[src/rtl/l3_slave_router.sv]
// Transaction-locked router between the L3 command interface and N_SLV crypto engines.
// Latches the slave index per transaction and returns a one-cycle error for bad selects or stalls.
module l3_slave_router #(
  parameter int             N_SLV   = 5,
  parameter int             SW      = 4,
  parameter int             DW      = 32,
  parameter int             RW      = 8,
  parameter int             TIMEOUT = 255,
  parameter logic [RW-1:0]  ERR_SEL = 8'hFF,
  parameter logic [RW-1:0]  ERR_TO  = 8'hFE
) (
  input  logic                clk,
  input  logic                rst,
  input  logic                l3_req,
  input  logic [SW-1:0]       l3_sel,
  output logic [DW-1:0]       l3_rd,
  output logic                l3_rd_vld,
  output logic                l3_wd_rdy,
  output logic [RW-1:0]       resp,
  output logic                resp_vld,
  output logic                busy,
  output logic                err_pulse,
  output logic [N_SLV-1:0]    slv_sel,
  input  logic [N_SLV*DW-1:0] slv_rd,
  input  logic [N_SLV-1:0]    slv_rd_vld,
  input  logic [N_SLV-1:0]    slv_wd_rdy,
  input  logic [N_SLV*RW-1:0] slv_resp,
  input  logic [N_SLV-1:0]    slv_resp_vld
);

  localparam logic [1:0] S_IDLE   = 2'd0;
  localparam logic [1:0] S_ACTIVE = 2'd1;
  localparam logic [1:0] S_ERR    = 2'd2;

  localparam int IW = (N_SLV > 1) ? $clog2(N_SLV) : 1;
  localparam int TW = (TIMEOUT > 0) ? $clog2(TIMEOUT + 1) : 1;

  localparam logic [TW-1:0] TO_LAST = (TIMEOUT > 0) ? TW'(TIMEOUT - 1) : '0;
  localparam logic [SW-1:0] SEL_MAX = SW'(N_SLV);

  logic [1:0]    state;
  logic [IW-1:0] idx;
  logic [TW-1:0] timer;
  logic [RW-1:0] code;

  logic sel_ok;
  logic act;

  assign sel_ok = (l3_sel != '0) && (l3_sel <= SEL_MAX);
  assign act    = slv_rd_vld[idx] | slv_wd_rdy[idx] | slv_resp_vld[idx];

  // NOTE: sequential state uses <= so every register samples pre-edge values; = here would create ordering races.
  always_ff @(posedge clk) begin
    if (rst) begin
      state <= S_IDLE;
      idx   <= '0;
      timer <= '0;
      code  <= '0;
    end else begin
      case (state)
        S_IDLE: begin
          if (l3_req) begin
            if (sel_ok) begin
              idx   <= IW'(l3_sel - SW'(1));
              timer <= '0;
              state <= S_ACTIVE;
            end else begin
              code  <= ERR_SEL;
              state <= S_ERR;
            end
          end
        end
        S_ACTIVE: begin
          // Completion beats activity, and activity beats the timeout threshold.
          if (slv_resp_vld[idx]) begin
            state <= S_IDLE;
          end else if (act) begin
            timer <= '0;
          end else if ((TIMEOUT != 0) && (timer == TO_LAST)) begin
            code  <= ERR_TO;
            state <= S_ERR;
          end else if (timer != '1) begin
            timer <= timer + 1'b1;
          end
        end
        S_ERR:   state <= S_IDLE;
        default: state <= S_IDLE;
      endcase
    end
  end

  // NOTE: every output gets a default before the case so no path leaves one unassigned (no latches).
  always_comb begin
    l3_rd     = '0;
    l3_rd_vld = 1'b0;
    l3_wd_rdy = 1'b0;
    resp      = '0;
    resp_vld  = 1'b0;
    err_pulse = 1'b0;
    slv_sel   = '0;
    busy      = (state != S_IDLE);
    case (state)
      S_ACTIVE: begin
        slv_sel   = N_SLV'(1) << idx;
        l3_rd     = slv_rd[idx*DW +: DW];
        l3_rd_vld = slv_rd_vld[idx];
        l3_wd_rdy = slv_wd_rdy[idx];
        resp      = slv_resp[idx*RW +: RW];
        resp_vld  = slv_resp_vld[idx];
      end
      S_ERR: begin
        resp      = code;
        resp_vld  = 1'b1;
        err_pulse = 1'b1;
      end
      default: ;
    endcase
  end

endmodule

[config.mk]
export PLATFORM = ihp-sg13g2
export DESIGN_NAME = l3_slave_router
export DESIGN_NICKNAME = d
export VERILOG_FILES = /design/src/rtl/l3_slave_router.sv
export SDC_FILE = /design/constraint.sdc
export NUM_CORES = 1
export LEC_CHECK = 0
export ABC_AREA = 1
export BUFFER_PORTS_ARGS = -buffer_cell sg13g2_buf_2
export CAP_MARGIN = 5
export CORE_MARGIN = 18
export CORE_UTILIZATION = 40
export DETAILED_ROUTE_END_ITERATION = 10
export GPL_TIMING_DRIVEN = 0
export PLACE_DENSITY = 0.84
export SYNTH_ARGS = -nofsm -noshare
export SYNTH_HDL_FRONTEND = slang
export SYNTH_SLANG_ARGS = --single-unit
[constraint.sdc]
create_clock -name clk -period 1.5 [get_ports clk]
set_clock_uncertainty 0.05 [all_clocks]
set_input_delay 0.225 -clock clk [delete_from_list [all_inputs] [get_ports clk]]
set_output_delay 0.225 -clock clk [all_outputs]
set_load 0.02 [all_outputs]
# [Word-level counts from Yosys, hierarchy flattened]
# Cells that the tools add are included.
[op_classes] addsub=2 n_mul=0 n_div=0 n_lt_le_gt_ge=2 n_eq_ne=14 shifts=3 muxes=32 bitwise=2 reduce_logical=9
[op_table] op="$shiftx A160 B9 Y32" n=1
[op_table] op="$mux W8" n=11
[op_table] op="$pmux W8 S2" n=3
[op_table] op="$shiftx A40 B7 Y8" n=1
[op_table] op="$mux W32" n=1
[op_table] op="$ne A2 B2 Y1 const B" n=6
[op_table] op="$ne A3 B3 Y1 const B" n=4
[op_table] op="$reduce_and A6 Y1" n=2
[op_table] op="$mux W2" n=5
[op_table] op="$bmux W1 S3" n=3
[op_table] op="$add A8 B1 Y8 const B" n=1
[op_table] op="$eq A8 B8 Y1 const B" n=1
[op_table] op="$ne A8 B8 Y1 const B" n=1
[op_table] op="$mux W1" n=6
[op_table] op="$reduce_and A3 Y1" n=2
[op_table] op="$mux W5" n=1
[op_table] op="$shl A1 B3 Y5 const A" n=1
[op_table] op="$le A4 B3 Y1 const B" n=1
[op_table] op="$lt A3 B4 Y1 const B" n=1
[op_table] op="$pmux W2 S2" n=1
[op_table] op="$reduce_bool A2 Y1" n=2
[op_table] op="$reduce_bool A4 Y1" n=1
[op_table] op="$sub A3 B1 Y3 const B" n=1
[op_table] op="$eq A2 B1 Y1 const B" n=1
[op_table] op="5 further kinds" n=6
[totals] reg_bits=21 latch_bits=0 ram_bits=0 mem_bits_ro=0 input_bits=222 out_inout_bits=50 mem_count=0

# [Longest topological paths before layout]
[depth] ltp_word=7 mapped_depth=14

# [Worst setup path before layout]
# Ideal clock, no wire load.
[synth_timing] path_type="register to register" start="register idx[1]" end="register timer[1]" setup_ns=0.120 arrival_ns=1.101 slack_ns=0.229 stages_incl_launch_ff=15 path_buffers=1 synth_period_minus_slack_ns=1.271 path_cell_list="dfrbpq_1 buf_8 inv_4 nand2_2 nor2b_1 nor2_2 nand2_2 nand2_2 nand2_2 nor2_2 nand3_1 nand2_2 nand2b_1 nand2_1 nor2_1"
[synth_between] elab_chain_len=7 word_cells_on_any_way=15 cone_classes="3 x eq/ne; 9 x mux; 2 x bitwise; 1 x reduce/logical"
[synth_rtl] element="from (decl)" line_no="42" source="logic [IW-1:0] idx;"
[synth_rtl] element="from (signal assigned)" line_no="64" source="idx <= IW'(l3_sel - SW'(1));"
[synth_rtl] element="$bmux W1 S3" line_no="50" source="assign act = slv_rd_vld[idx] | slv_wd_rdy[idx] | slv_resp_vld[idx];"
[synth_rtl] element="$mux W1 (not written as such)" line_no="50"
[synth_rtl] element="$or A1 B1 Y1 (2 in series)" line_no="50"
[synth_rtl] element="$mux W8" line_no="77" source="end else if (act) begin"
[synth_rtl] element="$mux W8" line_no="75" source="if (slv_resp_vld[idx]) begin"
[synth_rtl] element="$pmux W8 S2" line_no="60" source="case (state)"
[synth_rtl] element="to (signal assigned)" line_no="83" source="timer <= timer + 1'b1;"
[synth_rtl] element="to (decl)" line_no="43" source="logic [TW-1:0] timer;"
# Several ways; a longest one is shown, not always the timed one. The select of a mux whose other input is x is not followed.
# A chain may end at the register's enable or synchronous reset.

# [Final worst setup path]
[layout_timing] start="register idx[0]" end="output resp[2]"
[layout_between] elab_chain_len=2
[layout_rtl] element="$shiftx A40 B7 Y8" line_no="108" source="resp = slv_resp[idx*RW +: RW];"
[layout_rtl] element="$pmux W8 S2" line_no="102" source="case (state)"
[layout_rtl] element="to (decl)" line_no="19" source="output logic [RW-1:0] resp,"
# No other way between the ends.

==> results.py <==
metrics = {
    "status": {
        "outcome": "finished, violations left",
        "violations": "negative setup slack",
    },
    "setup_path": {
        "arrival_ns": 1.36,
        "cp_max_fo": 8,
        "worstSetupEndpointType": "output pin",
        "rrSetupSlack_ns": -0.09,
        "cp-start-kind": "register",
        "cp.required_ns": 1.22,
        "ff2ff_path_depth": 15,
        "path_class": "register to output pin",
    },
    "layout": {
        "fin_nets": 978,
        "insertedDiodeCount": 0,
        "fillers": 263,
        "fin_cells": 755,
        "multiInputGateArea_mm2": 0.00319,
        "syn_to_final_growth_pct": 110,
        "regArea_um2": 740,
        "final_area_mm2": 0.00889,
        "drive_above_1_share_pct": 52.1,
    },
    "clocking": {
        "clk_pin_slew_ns": 0.04,
        "tritoncts": "built",
        "numCtsBuffers": 5,
        "insertion_delay_ns": 0.19,
        "cts_sinks": 15,
        "htree_levels": 2,
        "cts_buffer_depth": 2,
        "ctsHoldBuffers": 0,
        "root_buffer": "buf_4",
    },
    "yosys": {
        "yosys_warnings": 1,
        "synth-seq-cells": 15,
        "yosysUniqueCellTypes": 27,
        "synth_area_leader_cell": "a22oi_1",
        "ys_seq_area_share_pct": 17.4,
        "synth_top_area_share_pct": 20.5,
        "avgSynthCellArea_um2": 11.0,
        "synthesis.instances": 384,
        "synthTopCellsByArea": "a22oi_1 21%, dfrbpq_1 17%, a21oi_1 11%, a21o_1 9.6%, nand2_1 7.2%",
        "syn_area_mm2": 0.00423,
    },
    "global_routing": {
        "overflow": 0,
        "grt_pass1_wl_um": 35800,
        "grt_max_degree": 9,
        "antenna_found_initial": 0,
        "grt_pass1_vias": 4303,
        "grtUsageTotal_pct": 17.0,
    },
    "pwr": {
        "vdd_drop_max_v": 0.00486,
        "power_density_mw_per_mm2": 202,
        "power.leakage_nw": 205,
        "p_total_mw": 1.79,
    },
    "floorplan": {
        "initial_core_util_pct": 42.1,
        "rows": 26,
        "die_area_mm2": 0.0193,
        "ios": 272,
        "n_tap_cell": 0,
        "fp.dieH_um": 139,
        "core_mm2": 0.0100,
        "dieWidth_um": 139,
    },
    "drt": {
        "routed-wl-metal3_um": 12400,
        "ant_nets": 0,
        "highest_layer": "Metal5",
        "vias": 5343,
        "viasPerCell": 7.08,
        "wl_per_cell_um": 39.4,
        "wl_metal2_um": 12200,
        "totalWireLength_um": 29800,
        "firstDrtPassIters": 5,
        "metal4_wirelength_um": 5040,
        "drt_iter0_drc": 596,
        "drc": 0,
    },
    "sta": {
        "hold_viol_final": 0,
        "worst_slew_pin_slew_ns": 0.219,
        "report.final.slew_viol_count": 0,
        "finalCriticalPeriod_ns": 1.63,
        "finalCritPeriodShare_pct": 109,
        "fmax_mhz": 612,
        "rsz0062_at_grt": "yes",
        "layout_setup_ws_ns": -0.135,
        "relSlewSlack_pct": 91.3,
        "drv_fanout": 0,
        "finalSetupViolations": 50,
    },
    "placed_design": {
        "place_congestion": 0.754,
        "dp.cells": 697,
        "portBuffers": 271,
        "place_area_mm2": 0.00699,
        "dp_hpwl_um": 20300,
    },
    "hold_path": {
        "hold_class": "input port to register",
        "hold_depth": 2,
    },
    "flow_run": {
        "cap_violations": 0,
    },
}
-- cell type report --
| type | instances | area share, % |
|---|---|---|
| Timing Repair Buffer | 352 | 46.4 |
| Multi-Input combinational cell | 314 | 35.9 |
| Sequential cell | 15 | 8.33 |
| Buffer | 28 | 5.14 |
| Inverter | 25 | 2.10 |
| Tie cell | 15 | 1.22 |
| Clock buffer | 5 | 0.816 |
| Clock inverter | 1 | 0.0612 |
-- report_power, final --
part	internal [mW]	switching, mW	total, mW
Combinational	0.512	0.466	0.978
Clock	0.124	0.0996	0.224
Sequential	0.577	0.0151	0.592
Total	1.21	0.581	1.79
-- critical path, stage by stage (launching register included) --
cell and delay (ns):
dfrbpq_2 0.20, buf_8 0.08, buf_16 0.07, inv_8 0.02, nand2_2 0.06, inv_4 0.06, buf_8 0.09, buf_16 0.08
a22oi_1 0.11, a21oi_2 0.09, nand3b_1 0.16, buf_2 0.16
-- cell families (layout without fill, tap and decap cells) --
logic type / Yosys count / after routing / share of synthesized area, %
DFF: 15 / 15 / 17.4
buffers and inverters: 54 / 411 / 9.44
and+or+nand+nor: 139 / 139 / 28.6
xor gates and xnor gates: 5 / 5 / 1.72
other: 1 / 15 / 0.172
AOI/OAI and AO/OA: 170 / 170 / 42.7
-- sequential cells by signal (all words and copies together), names as in the netlist --
name,flops
timer,8
idx,3
code,2
state,2
-- cell usage in the layout (no fill, tap or decap), drive strengths merged --
cell / instances
a22oi: 80
nand2b: 6
nand2: 53
dfrbpq: 15
xor2: 2
nor3: 5
nand3b: 10
xnor2: 3
a21o: 32
nand4: 1
buf: 385
nor2b: 10
o21ai: 5
nand3: 18
inv: 26
tiehi: 15
and2: 1
nor2: 35
a21oi: 53
-- metrics by stage --
stage                     setup WS (ns)  utilization [%]  setup TNS, ns  hold slack [ns]
after floorplan                   0.229                -              0            0.218
after global placement           0.0303             67.6              0            0.231
after detailed placement         -0.313             69.6          -9.32            0.242
after CTS                       -0.0261             80.7         -0.192            0.141
after global routing             -0.181             88.5          -6.95            0.146
final                            -0.135             88.5          -3.69            0.148
-- synthesized netlist by cell type (all sizes together) --
library cell and number:
nor2b 10, inv 25, buf 29, and2 1, nand2b 6, nand3b 10, a22oi 80, nand3 18
tiehi 1, nor2 35, nor3 5, xnor2 3, nand4 1, xor2 2, nand2 53, o21ai 5
dfrbpq 15, a21oi 53, a21o 32
-- metal layers --
| layer | up-vias | global-route usage, % |
|---|---|---|
| Metal1 | 2136 | - |
| Metal2 | 2503 | 41.0 |
| Metal3 | 673 | 26.6 |
| Metal4 | 31 | 2.28 |
| Metal5 | - | 0 |
-- repair_timing --
| item | in CTS | in global routing |
|---|---|---|
| pin swaps | 29 | 50 |
| gates resized for setup | 121 | 73 |
| endpoints found under the setup margin | 54 | 55 |
| setup buffers | 25 | 29 |
-- path summary, 6_finish.rpt --
kind              from        to
min reg2reg    code[6]   code[6]
max reg2reg     idx[1]  timer[1]
min          l3_sel[0]    idx[0]
max             idx[0]   resp[2]
Power figures use the tool's default switching activity.
